## config.mk

```make
export PLATFORM = asap7
export DESIGN_NAME = alu_exec_ctrl
export DESIGN_NICKNAME = d
export VERILOG_FILES = /design/src/rtl/alu_exec_ctrl.sv
export SDC_FILE = /design/constraint.sdc
export NUM_CORES = 1
export LEC_CHECK = 0
export BUFFER_PORTS_ARGS = -buffer_cell BUFx3_ASAP7_75t_R
export CAP_MARGIN = 20
export CORE_AREA = 2 2 14.4 14.6
export CORNER = TC
export CTS_BUF_LIST = BUFx8_ASAP7_75t_R
export CTS_CLUSTER_DIAMETER = 30
export DETAILED_ROUTE_END_ITERATION = 8
export DIE_AREA = 0 0 16.4 16.6
export PLACE_DENSITY = 0.86
export SETUP_SLACK_MARGIN = 20.0
export SLEW_MARGIN = 20
export SYNTH_ARGS = -nofsm -noshare
export SYNTH_HDL_FRONTEND = slang
export SYNTH_SLANG_ARGS = --single-unit
```

## constraint.sdc

```tcl
# times in ps, capacitances in fF
create_clock -name clk -period 350 [get_ports clk]
set_clock_uncertainty 5 [all_clocks]
set_input_delay 35 -clock clk [delete_from_list [all_inputs] [get_ports clk]]
set_output_delay 35 -clock clk [all_outputs]
set_load 2 [all_outputs]
```

## src/rtl/alu_exec_ctrl.sv

```systemverilog
// alu_exec_ctrl: three-phase (IDLE/EXEC/WB) issue controller wrapped around an
// external combinational ALU, with an 8-entry register file (R0 hard-wired 0),
// a direct load port and a combinational debug read port.
// Optional macro ALU_EXEC_FLAGS_EN: enables the carry/zero flag registers and
// carry-in selection; when undefined the flags read 0 and alu_Cin stays 0.
module alu_exec_ctrl #(
  parameter int BUS_WIDTH     = 8,
  parameter int REG_ADDR_BITS = 3,
  parameter int OPCODE_WIDTH  = 5
) (
  input  logic                     clk,
  input  logic                     rst,
  input  logic                     in_valid,
  output logic                     in_ready,
  input  logic [OPCODE_WIDTH-1:0]  in_opcode,
  input  logic [REG_ADDR_BITS-1:0] in_rd,
  input  logic [REG_ADDR_BITS-1:0] in_ra,
  input  logic [REG_ADDR_BITS-1:0] in_rb,
  input  logic                     in_use_carry,
  input  logic                     ld_en,
  input  logic [REG_ADDR_BITS-1:0] ld_addr,
  input  logic [BUS_WIDTH-1:0]     ld_data,
  output logic [OPCODE_WIDTH-1:0]  alu_opcode,
  output logic [BUS_WIDTH-1:0]     alu_A,
  output logic [BUS_WIDTH-1:0]     alu_B,
  output logic                     alu_Cin,
  input  logic [BUS_WIDTH-1:0]     alu_Y,
  input  logic                     alu_Cout,
  output logic                     out_valid,
  output logic [BUS_WIDTH-1:0]     out_data,
  output logic [REG_ADDR_BITS-1:0] out_rd,
  output logic                     flag_c,
  output logic                     flag_z,
  input  logic [REG_ADDR_BITS-1:0] dbg_addr,
  output logic [BUS_WIDTH-1:0]     dbg_data
);

  localparam int NUM_REGS = 2 ** REG_ADDR_BITS;

  typedef enum logic [1:0] {
    IDLE = 2'd0,
    EXEC = 2'd1,
    WB   = 2'd2
  } state_t;

  state_t                   state;
  logic [BUS_WIDTH-1:0]     regs [NUM_REGS];
  logic [REG_ADDR_BITS-1:0] rd_pend;

  // R0 always reads as zero regardless of storage contents
  function automatic logic [BUS_WIDTH-1:0] reg_read(input logic [REG_ADDR_BITS-1:0] addr);
    return (addr == '0) ? '0 : regs[addr];
  endfunction

  // Ready to issue only while idle
  always_comb in_ready = (state == IDLE);

  // Debug read port
  always_comb dbg_data = reg_read(dbg_addr);

`ifdef ALU_EXEC_FLAGS_EN
  logic res_c;

  // Flag registers: result carry captured in EXEC, committed with the writeback
  always_ff @(posedge clk or posedge rst) begin
    if (rst) begin
      res_c  <= 1'b0;
      flag_c <= 1'b0;
      flag_z <= 1'b0;
    end else begin
      if (state == EXEC) res_c <= alu_Cout;
      if (state == WB) begin
        flag_c <= res_c;
        flag_z <= (out_data == '0);
      end
    end
  end

  // Carry-in selection registered at accept, held through WB
  always_ff @(posedge clk or posedge rst) begin
    if (rst)                         alu_Cin <= 1'b0;
    else if (in_ready && in_valid)   alu_Cin <= in_use_carry & flag_c;
  end
`else
  logic unused_flag_inputs;
  assign unused_flag_inputs = ^{in_use_carry, alu_Cout};
  assign flag_c  = 1'b0;
  assign flag_z  = 1'b0;
  assign alu_Cin = 1'b0;
`endif

  // Control FSM, operand/result registers and register file
  always_ff @(posedge clk or posedge rst) begin
    if (rst) begin
      state      <= IDLE;
      alu_opcode <= '0;
      alu_A      <= '0;
      alu_B      <= '0;
      rd_pend    <= '0;
      out_valid  <= 1'b0;
      out_data   <= '0;
      out_rd     <= '0;
      for (int unsigned i = 0; i < NUM_REGS; i++) regs[i] <= '0;
    end else begin
      case (state)
        IDLE: begin
          // Operands sample pre-load contents since the load is non-blocking
          if (ld_en && ld_addr != '0) regs[ld_addr] <= ld_data;
          if (in_valid) begin
            alu_opcode <= in_opcode;
            alu_A      <= reg_read(in_ra);
            alu_B      <= reg_read(in_rb);
            rd_pend    <= in_rd;
            state      <= EXEC;
          end
        end
        EXEC: begin
          out_data  <= alu_Y;
          out_rd    <= rd_pend;
          out_valid <= 1'b1;
          state     <= WB;
        end
        WB: begin
          if (out_rd != '0) regs[out_rd] <= out_data;
          out_valid <= 1'b0;
          state     <= IDLE;
        end
        default: begin
          out_valid <= 1'b0;
          state     <= IDLE;
        end
      endcase
    end
  end

endmodule
```

==> out/qor.log, run 1 <==
qor: run_status.outcome finished clean
qor: cells_and_area.nets 838
qor: pwr.power_density 14,500 nW/um2
qor: place.dp_worst_setup_slack 47.1 ps
qor: grt.grt_pass1_wl 3.31 mm
qor: grt.total_congestion_overflow 0
qor: pwr.p_int 0.936 mW
qor: yosys.yosys.area_share.adder 0%
qor: grt.via_count_of_the_first_global_routing_pass 6,210
qor: sta.grt_setup_unrepaired false
qor: clock_tree.clock_sinks 94
qor: clock_tree.htree_levels 3
qor: worst_setup_path.critPathLaunch state[1]
qor: cells_and_area.antenna-diode-count 0
qor: grt.maximum_number_of_pins_on_one_net_before_global_route_repair 54
qor: sta.slew_headroom 58.2%
qor: clock_tree.post-cts-setup-buffers 0
qor: yosys.ys_ff_latch 94
qor: cells_and_area.multi_input_logic_area 46.1 um2
qor: sta.finalHoldViolations 0
qor: clock_tree.cts_root_buffer BUFx8_ASAP7_75t_R
qor: cells_and_area.area.growth.synth_to_final 14.3%
qor: sta.post-route-worst-setup-slack 38.7 ps
qor: sta.total_neg_setup_slack 0 ps
qor: pwr.power.clock.fraction 14.9%
qor: pwr.total_leakage_power 68.2 nW
qor: detailed_routing.vias 7,022
qor: detailed_routing.routedWlPerCell 2.39 um
qor: sta.min_period_over_period 88.9%
qor: die.floorplan.die.width 16.4 um
qor: clock_tree.clock_tree.buffer_depth 2
qor: detailed_routing.wirelength 2.14 mm
qor: cells_and_area.instances_no_fill 893
qor: pwr.power.net_switching 0.572 mW
qor: yosys.synth_compound_gate_area_share 37.8%
qor: yosys.synth-simple-area-share 13.0%
qor: die.row_count 46
qor: sta.timing.final.max_slew_violations 0
qor: detailed_routing.avgViaCountPerCell 7.86
qor: worst_setup_path.worstSetupPathType register to register
qor: die.ios 87
qor: worst_hold_path.holdCritPathClass primary input to register
qor: sta.setup_viol_count_final 0
qor: yosys.number_of_cells_produced_by_synthesis 651
qor: flow_run.drv.max_cap_violation_count 0
qor: worst_setup_path.reg2reg_slack 39 ps
qor: place.placedCellCount 868
qor: clock_tree.cts_repair_resize_count 0
qor: pwr.peakVddDrop 0.00372 V
qor: yosys.synth.distinct_cells 31
qor: grt.grtUsageTotal 9.49%
qor: die.dieArea 272 um2
qor: yosys.netlist.area_leader.share 39.3%
qor: worst_setup_path.reg2regPathDepth 5
qor: place.place_congestion 0.617
qor: yosys.netlist_area 90.7 um2
qor: worst_setup_path.path_max_fanout 16
qor: place.place.port_buffers 81
qor: pwr.switching_share 37.9%
qor: die.core_area 153 um2
qor: clock_tree.cts_tree built
qor: pwr.sequentialPowerShare 41.5%
qor: clock_tree.cts_clock_pin_slew_for_the_worst_setup_and_hold_paths 18 ps
qor: cells_and_area.drive_above_1_share 29.8%
qor: worst_setup_path.cp-start-kind register
qor: die.initial_core_util 59.3%
qor: sta.hold-worst-slack 3.61 ps
qor: cells_and_area.reg_area 35.6 um2
qor: yosys.sequential_to_total_area_share_from_yosys_stat 39.3%
qor: detailed_routing.detailedRoute.firstIterationViolations 370
qor: yosys.synth_comb_area_leader compound AO/OA/AOI/OAI gates
qor: worst_setup_path.crit_end regs[27]
qor: sta.worst_pin_slew 134 ps
qor: worst_setup_path.reg2reg_end regs[27]
qor: worst_setup_path.crit_arrival 340 ps
qor: yosys.synth_warn 1
qor: detailed_routing.drc 0
qor: cells_and_area.fillCellCount 748
qor: detailed_routing.drt-pass1-iter-count 4
qor: yosys.synth_area_leader_cell DFFASRHQNx1_ASAP7_75t_R
qor: yosys.synthesis.area_per_instance 0.139 um2
qor: pwr.p_comb_share 43.6%
qor: cells_and_area.final_core_utilization 67.8%
qor: yosys.synthArstFlopShare 100%
qor: sta.min_period 311 ps
qor: die.height_of_the_die 16.6 um
qor: worst_setup_path.setup.worst_path.end_class register
qor: clock_tree.numCtsBuffers 9
qor: yosys.synth_ff_type DFFASRHQNx1_ASAP7_75t_R
qor: sta.timing.fmax 3210 MHz
qor: detailed_routing.postRouteAntennaNets 0
qor: worst_setup_path.critical_path.reg2reg.startpoint state[1]
qor: place.place.detailed.hpwl 1.68 mm
qor: yosys.synth.top_cells.by_area DFFASRHQNx1_ASAP7_75t_R 39%, AOI22x1_ASAP7_75t_R 5.1%, OAI22x1_ASAP7_75t_R 5.1%, OA211x2_ASAP7_75t_R 5.1%, NAND2x1_ASAP7_75t_R 4.2%
qor: clock_tree.worst_skew_pair.late_latency 56 ps
qor: yosys.synthXorXnorAreaFrac 0%
qor: worst_setup_path.critical_path_required 379 ps
[stage by stage]
stage	power [mW]	cell area, um2
after floorplan	1.13	94.9
after global placement	1.26	101
after detailed placement	1.28	101
after CTS	1.50	104
after global routing	1.56	104
final	1.51	104
[cell families (layout without fill, tap and decap cells)]
family | Yosys count | in the layout
buffers and inverters | 144 | 199
other | 2 | 97
flip-flops | 94 | 94
AND/OR/NAND/NOR | 133 | 133
AO/OA/AOI/OAI | 278 | 278
[worst max-delay path, cell delays in order, from the launching register on]
cell and delay [ps]:
DFFASRHQNx1_ASAP7_75t_R 87, AND2x4_ASAP7_75t_R 44, AND3x1_ASAP7_75t_R 27, AO21x2_ASAP7_75t_R 50
OA21x2_ASAP7_75t_R 48, OAI22x1_ASAP7_75t_R 21
[state kept, by name, indices dropped and copies added, names as in the netlist]
name        flops
alu_opcode      5
out_data        8
out_rd          3
state           2
out_valid       1
alu_A           8
regs           56
rd_pend         3
alu_B           8
[power by group through the flow]
stage | registers [mW] | logic [mW] | clock network, mW
4_1_cts | 0.623 | 0.655 | 0.225
3_5_place_dp | 0.630 | 0.651 | 0
5_1_grt | 0.632 | 0.688 | 0.236
6_report | 0.626 | 0.658 | 0.224
3_3_place_gp | 0.627 | 0.638 | 0
2_1_floorplan | 0.606 | 0.519 | 0
[repair_timing]
action                                  CTS  global route
hold endpoints to repair                 23             0
hold buffers                              9             0
endpoints found under the setup margin    0             0
[how the worst min path moves through the flow]
stage	from	end	cells past startpoint
after floorplan	in_opcode[0]	alu_opcode[0]	1
after global placement	in_opcode[4]	alu_opcode[4]	2
after detailed placement	in_opcode[4]	alu_opcode[4]	2
after CTS	ld_data[0]	regs[48]	3
after global routing	ld_data[0]	regs[48]	3
final	ld_data[0]	regs[48]	3
[cell type report]
type / instances / share of cell area [%]
clock buffers: 12 / 2.02
clock inverters: 4 / 0.239
inverters: 80 / 3.50
multi-input cells: 411 / 44.5
flip-flops and latches: 94 / 34.4
well taps: 92 / 2.59
tie cells: 97 / 4.09
repair buffers: 103 / 8.73
[placed cells by master (no fill, tap or decap), types with 4 or more instances in the layout]
cell type / Yosys / layout
NOR2x1_ASAP7_75t_R: 29 / 29
BUFx8_ASAP7_75t_R: 0 / 12
AND4x1_ASAP7_75t_R: 5 / 5
OA211x2_ASAP7_75t_R: 40 / 40
AND3x1_ASAP7_75t_R: 8 / 8
OAI21x1_ASAP7_75t_R: 11 / 11
AO21x1_ASAP7_75t_R: 38 / 38
AO221x1_ASAP7_75t_R: 24 / 24
OR3x1_ASAP7_75t_R: 30 / 30
INVx2_ASAP7_75t_R: 5 / 6
AOI22x1_ASAP7_75t_R: 32 / 32
AO32x1_ASAP7_75t_R: 24 / 24
OAI22x1_ASAP7_75t_R: 32 / 32
AO22x2_ASAP7_75t_R: 24 / 24
BUFx2_ASAP7_75t_R: 48 / 9
AO22x1_ASAP7_75t_R: 16 / 16
OA21x2_ASAP7_75t_R: 34 / 34
INVx1_ASAP7_75t_R: 74 / 74
AND2x2_ASAP7_75t_R: 14 / 14
TIEHIx1_ASAP7_75t_R: 1 / 94
BUFx3_ASAP7_75t_R: 8 / 92
NAND2x1_ASAP7_75t_R: 44 / 44
DFFASRHQNx1_ASAP7_75t_R: 94 / 94
INVx3_ASAP7_75t_R: 1 / 4
[routing by layer]
| metal | wire length (um) | GRT usage, % | up-vias |
|---|---|---|---|
| M7 | 0 | 0 | - |
| M6 | 0 | 0 | 0 |
| M5 | 74 | 3.00 | 0 |
| M4 | 343 | 3.80 | 51 |
| M3 | 1020 | 18.4 | 577 |
| M2 | 697 | 21.2 | 3819 |
| M1 | - | - | 2575 |
[synthesized netlist by cell type, types with 2 or more instances]
library cell and n:
DFFASRHQNx1_ASAP7_75t_R 94, INVx1_ASAP7_75t_R 74, BUFx2_ASAP7_75t_R 48, NAND2x1_ASAP7_75t_R 44, OA211x2_ASAP7_75t_R 40, AO21x1_ASAP7_75t_R 38
OA21x2_ASAP7_75t_R 34, AOI22x1_ASAP7_75t_R 32, OAI22x1_ASAP7_75t_R 32, OR3x1_ASAP7_75t_R 30, NOR2x1_ASAP7_75t_R 29, AO221x1_ASAP7_75t_R 24
AO22x2_ASAP7_75t_R 24, AO32x1_ASAP7_75t_R 24, AO22x1_ASAP7_75t_R 16, AND2x2_ASAP7_75t_R 14, OAI21x1_ASAP7_75t_R 11, AND3x1_ASAP7_75t_R 8
BUFx3_ASAP7_75t_R 8, AND4x1_ASAP7_75t_R 5, BUFx6f_ASAP7_75t_R 5, INVx2_ASAP7_75t_R 5, AOI21x1_ASAP7_75t_R 2, BUFx4f_ASAP7_75t_R 2
OR5x1_ASAP7_75t_R 2
No activity file was read; power rests on OpenSTA's default activity.
==> run 2, diff against run 1 <==
--- a/config.mk
+++ b/config.mk
@@ -7,13 +7,15 @@
 export LEC_CHECK = 0
 export BUFFER_PORTS_ARGS = -buffer_cell BUFx3_ASAP7_75t_R
 export CAP_MARGIN = 20
-export CORE_AREA = 2 2 14.4 14.6
+export CELL_PAD_IN_SITES_DETAIL_PLACEMENT = 1
+export CELL_PAD_IN_SITES_GLOBAL_PLACEMENT = 1
+export CORE_AREA = 2 2 15.9 16.1
 export CORNER = TC
 export CTS_BUF_LIST = BUFx8_ASAP7_75t_R
 export CTS_CLUSTER_DIAMETER = 30
 export DETAILED_ROUTE_END_ITERATION = 8
-export DIE_AREA = 0 0 16.4 16.6
-export PLACE_DENSITY = 0.86
+export DIE_AREA = 0 0 17.9 18.1
+export PLACE_DENSITY = 0.85
 export SETUP_SLACK_MARGIN = 20.0
 export SLEW_MARGIN = 20
 export SYNTH_ARGS = -nofsm -noshare
==> out/qor.log, run 2 (synthesized netlist as in run 1, its figures left out) <==
qor: place.dp_worst_setup_slack 56.0 ps [+8.83 ps]
qor: worst_setup_path.path_max_fanout 16 [unchanged]
qor: clock_tree.post-cts-setup-buffers 0 [unchanged]
qor: place.place.port_buffers 81 [unchanged]
qor: clock_tree.cts_repair_resize_count 0 [unchanged]
qor: clock_tree.cts_root_buffer BUFx8_ASAP7_75t_R
qor: worst_hold_path.holdCritPathClass primary input to async pin
qor: sta.post-route-worst-setup-slack 46.8 ps [+8.12 ps]
qor: cells_and_area.nets 838 [unchanged]
qor: cells_and_area.fillCellCount 1,355 [+81%]
qor: sta.min_period_over_period 86.6% [-2.3 points]
qor: worst_setup_path.critical_path_required 384 ps [+5 ps]
qor: worst_setup_path.critPathLaunch state[0]
qor: detailed_routing.detailedRoute.firstIterationViolations 239 [-35%]
qor: sta.hold-worst-slack 2.28 ps [-1.32 ps]
qor: sta.timing.fmax 3300 MHz [+2.7%]
qor: grt.grtUsageTotal 8.96% [-0.53 points]
qor: grt.total_congestion_overflow 0 [unchanged]
qor: detailed_routing.vias 7,122 [+1.4%]
qor: detailed_routing.postRouteAntennaNets 0 [unchanged]
qor: worst_setup_path.reg2regPathDepth 5 [unchanged]
qor: sta.setup_viol_count_final 0 [unchanged]
qor: clock_tree.cts_clock_pin_slew_for_the_worst_setup_and_hold_paths 19 ps [about the same]
qor: cells_and_area.drive_above_1_share 30.0% [+0.12 points]
qor: worst_setup_path.setup.worst_path.end_class register
qor: sta.grt_setup_unrepaired false
qor: cells_and_area.largest_reg_by_ff_count regs
qor: detailed_routing.drt-pass1-iter-count 5 [+1]
qor: worst_setup_path.worstSetupPathType register to register
qor: worst_setup_path.critical_path.reg2reg.startpoint state[0]
qor: sta.slew_headroom 41.7% [-16 points]
qor: clock_tree.numCtsBuffers 9 [unchanged]
qor: sta.worst_pin_slew 186 ps [+52.7 ps]
qor: clock_tree.clock_sinks 94 [unchanged]
qor: sta.total_neg_setup_slack 0 ps [unchanged]
qor: die.row_count 51 [+11%]
qor: pwr.peakVddDrop 0.00361 V [-2.9%]
qor: place.place.detailed.hpwl 1.89 mm [+13%]
qor: grt.maximum_number_of_pins_on_one_net_before_global_route_repair 95 [+76%]
qor: worst_setup_path.crit_arrival 337 ps [-3 ps]
qor: worst_setup_path.crit_end regs[32]
qor: flow_run.drv.max_cap_violation_count 0 [unchanged]
qor: detailed_routing.drc 0 [unchanged]
qor: die.floorplan.die.width 17.9 um [+9.1%]
qor: detailed_routing.avgViaCountPerCell 7.89 [+0.30%]
qor: clock_tree.htree_levels 3 [unchanged]
qor: cells_and_area.area.growth.synth_to_final 14.6%
qor: run_status.outcome finished clean
qor: die.dieArea 324 um2 [+19%]
qor: worst_setup_path.cp-start-kind register
qor: grt.grt_pass1_wl 3.69 mm [+12%]
qor: die.initial_core_util 47.7% [-12 points]
qor: sta.finalHoldViolations 0 [unchanged]
qor: worst_setup_path.reg2reg_end regs[32]
qor: detailed_routing.wirelength 2.42 mm [+13%]
qor: grt.via_count_of_the_first_global_routing_pass 6,636 [+6.9%]
qor: die.core_area 190 um2 [+24%]
qor: die.height_of_the_die 18.1 um [+9.0%]
qor: cells_and_area.flip_flop_count_of_the_largest_register_all_copies_and_words_added 56 [unchanged]
qor: die.ios 87 [unchanged]
qor: pwr.total_leakage_power 68.1 nW [-0.16%]
qor: cells_and_area.finalInstanceArea 104 um2 [+0.21%]
qor: sta.timing.final.max_slew_violations 0 [unchanged]
qor: worst_setup_path.reg2reg_slack 47 ps [+8 ps]
qor: cells_and_area.final_cell_mix 94 x DFFASRHQNx1_ASAP7_75t_R, 94 x TIEHIx1_ASAP7_75t_R, 93 x BUFx3_ASAP7_75t_R, 73 x INVx1_ASAP7_75t_R, 44 x NAND2x1_ASAP7_75t_R
qor: pwr.power_density 14,600 nW/um2 [+0.62%]
qor: detailed_routing.routedWlPerCell 2.68 um [+12%]
qor: place.place_congestion 0.608 [-1.5%]
qor: cells_and_area.antenna-diode-count 0 [unchanged]
qor: clock_tree.clock_tree.buffer_depth 2 [unchanged]
qor: clock_tree.cts_tree built
qor: sta.min_period 303 ps [-8.12 ps]
qor: clock_tree.worst_skew_pair.late_latency 56 ps [about the same]
qor: place.postPlaceCellArea 101 um2 [+0.32%]
run 2: report_power, final:
group / switching (mW) / internal [mW] / total (mW)
Sequential: 0.136 / 0.493 / 0.629
Combinational: 0.341 / 0.323 / 0.664
Clock: 0.115 / 0.113 / 0.228
run 2: area by class of cell:
class                           count  area, um2  share of cell area [%]
Timing Repair Buffer              103       9.01                    8.67
Multi-Input combinational cell    411       46.1                    44.4
Sequential cell                    94       35.6                    34.3
Clock buffer                       11       1.92                    1.85
Tap cell                          102       2.97                    2.86
Tie cell                           97       4.24                    4.08
Inverter                           80       3.63                    3.49
Clock inverter                      5      0.394                   0.379
run 2: metrics by stage:
step | utilization (%) | total power [mW] | std cells
2_1_floorplan | - | 1.13 | 746
3_3_place_gp | 53.1 | 1.27 | 879
3_5_place_dp | 53.1 | 1.30 | 879
4_1_cts | 54.6 | 1.52 | 903
5_1_grt | 54.6 | 1.57 | 903
6_report | 54.6 | 1.52 | 903
run 2: worst max-delay path: stages (launching register included):
cell,delay [ps]
DFFASRHQNx1_ASAP7_75t_R,90
AND2x4_ASAP7_75t_R,33
AND3x1_ASAP7_75t_R,32
AO21x2_ASAP7_75t_R,47
BUFx3_ASAP7_75t_R,45
AO22x2_ASAP7_75t_R,30
run 2: layer usage:
layer	part of all wire [%]	global-route usage, %	vias to the layer above	wire, um
M1	-	-	2575	-
M2	36	19.2	4012	878
M3	48	18.3	491	1170
M4	12	3.52	44	291
M5	3.2	2.66	0	78
M6	0	0	0	0
M7	0	0	-	0
run 2: worst min-delay path by stage:
stage | from | end | slack [ps] | depth (start not counted)
global route | ld_data[7] | regs[31] | 2 | 3
detailed placement | in_rd[1] | rd_pend[1] | 56 | 2
CTS | ld_data[7] | regs[31] | 2 | 3
global placement | in_rd[1] | rd_pend[1] | 56 | 2
finish | rst | out_data[1] | 2 | 3
floorplan | in_opcode[0] | alu_opcode[0] | 41 | 1
run 2: timing repair:
| action | CTS | global route |
|---|---|---|
| hold buffers | 8 | 0 |
| endpoints found under the hold margin | 8 | 0 |
| setup endpoints to repair | 0 | 0 |
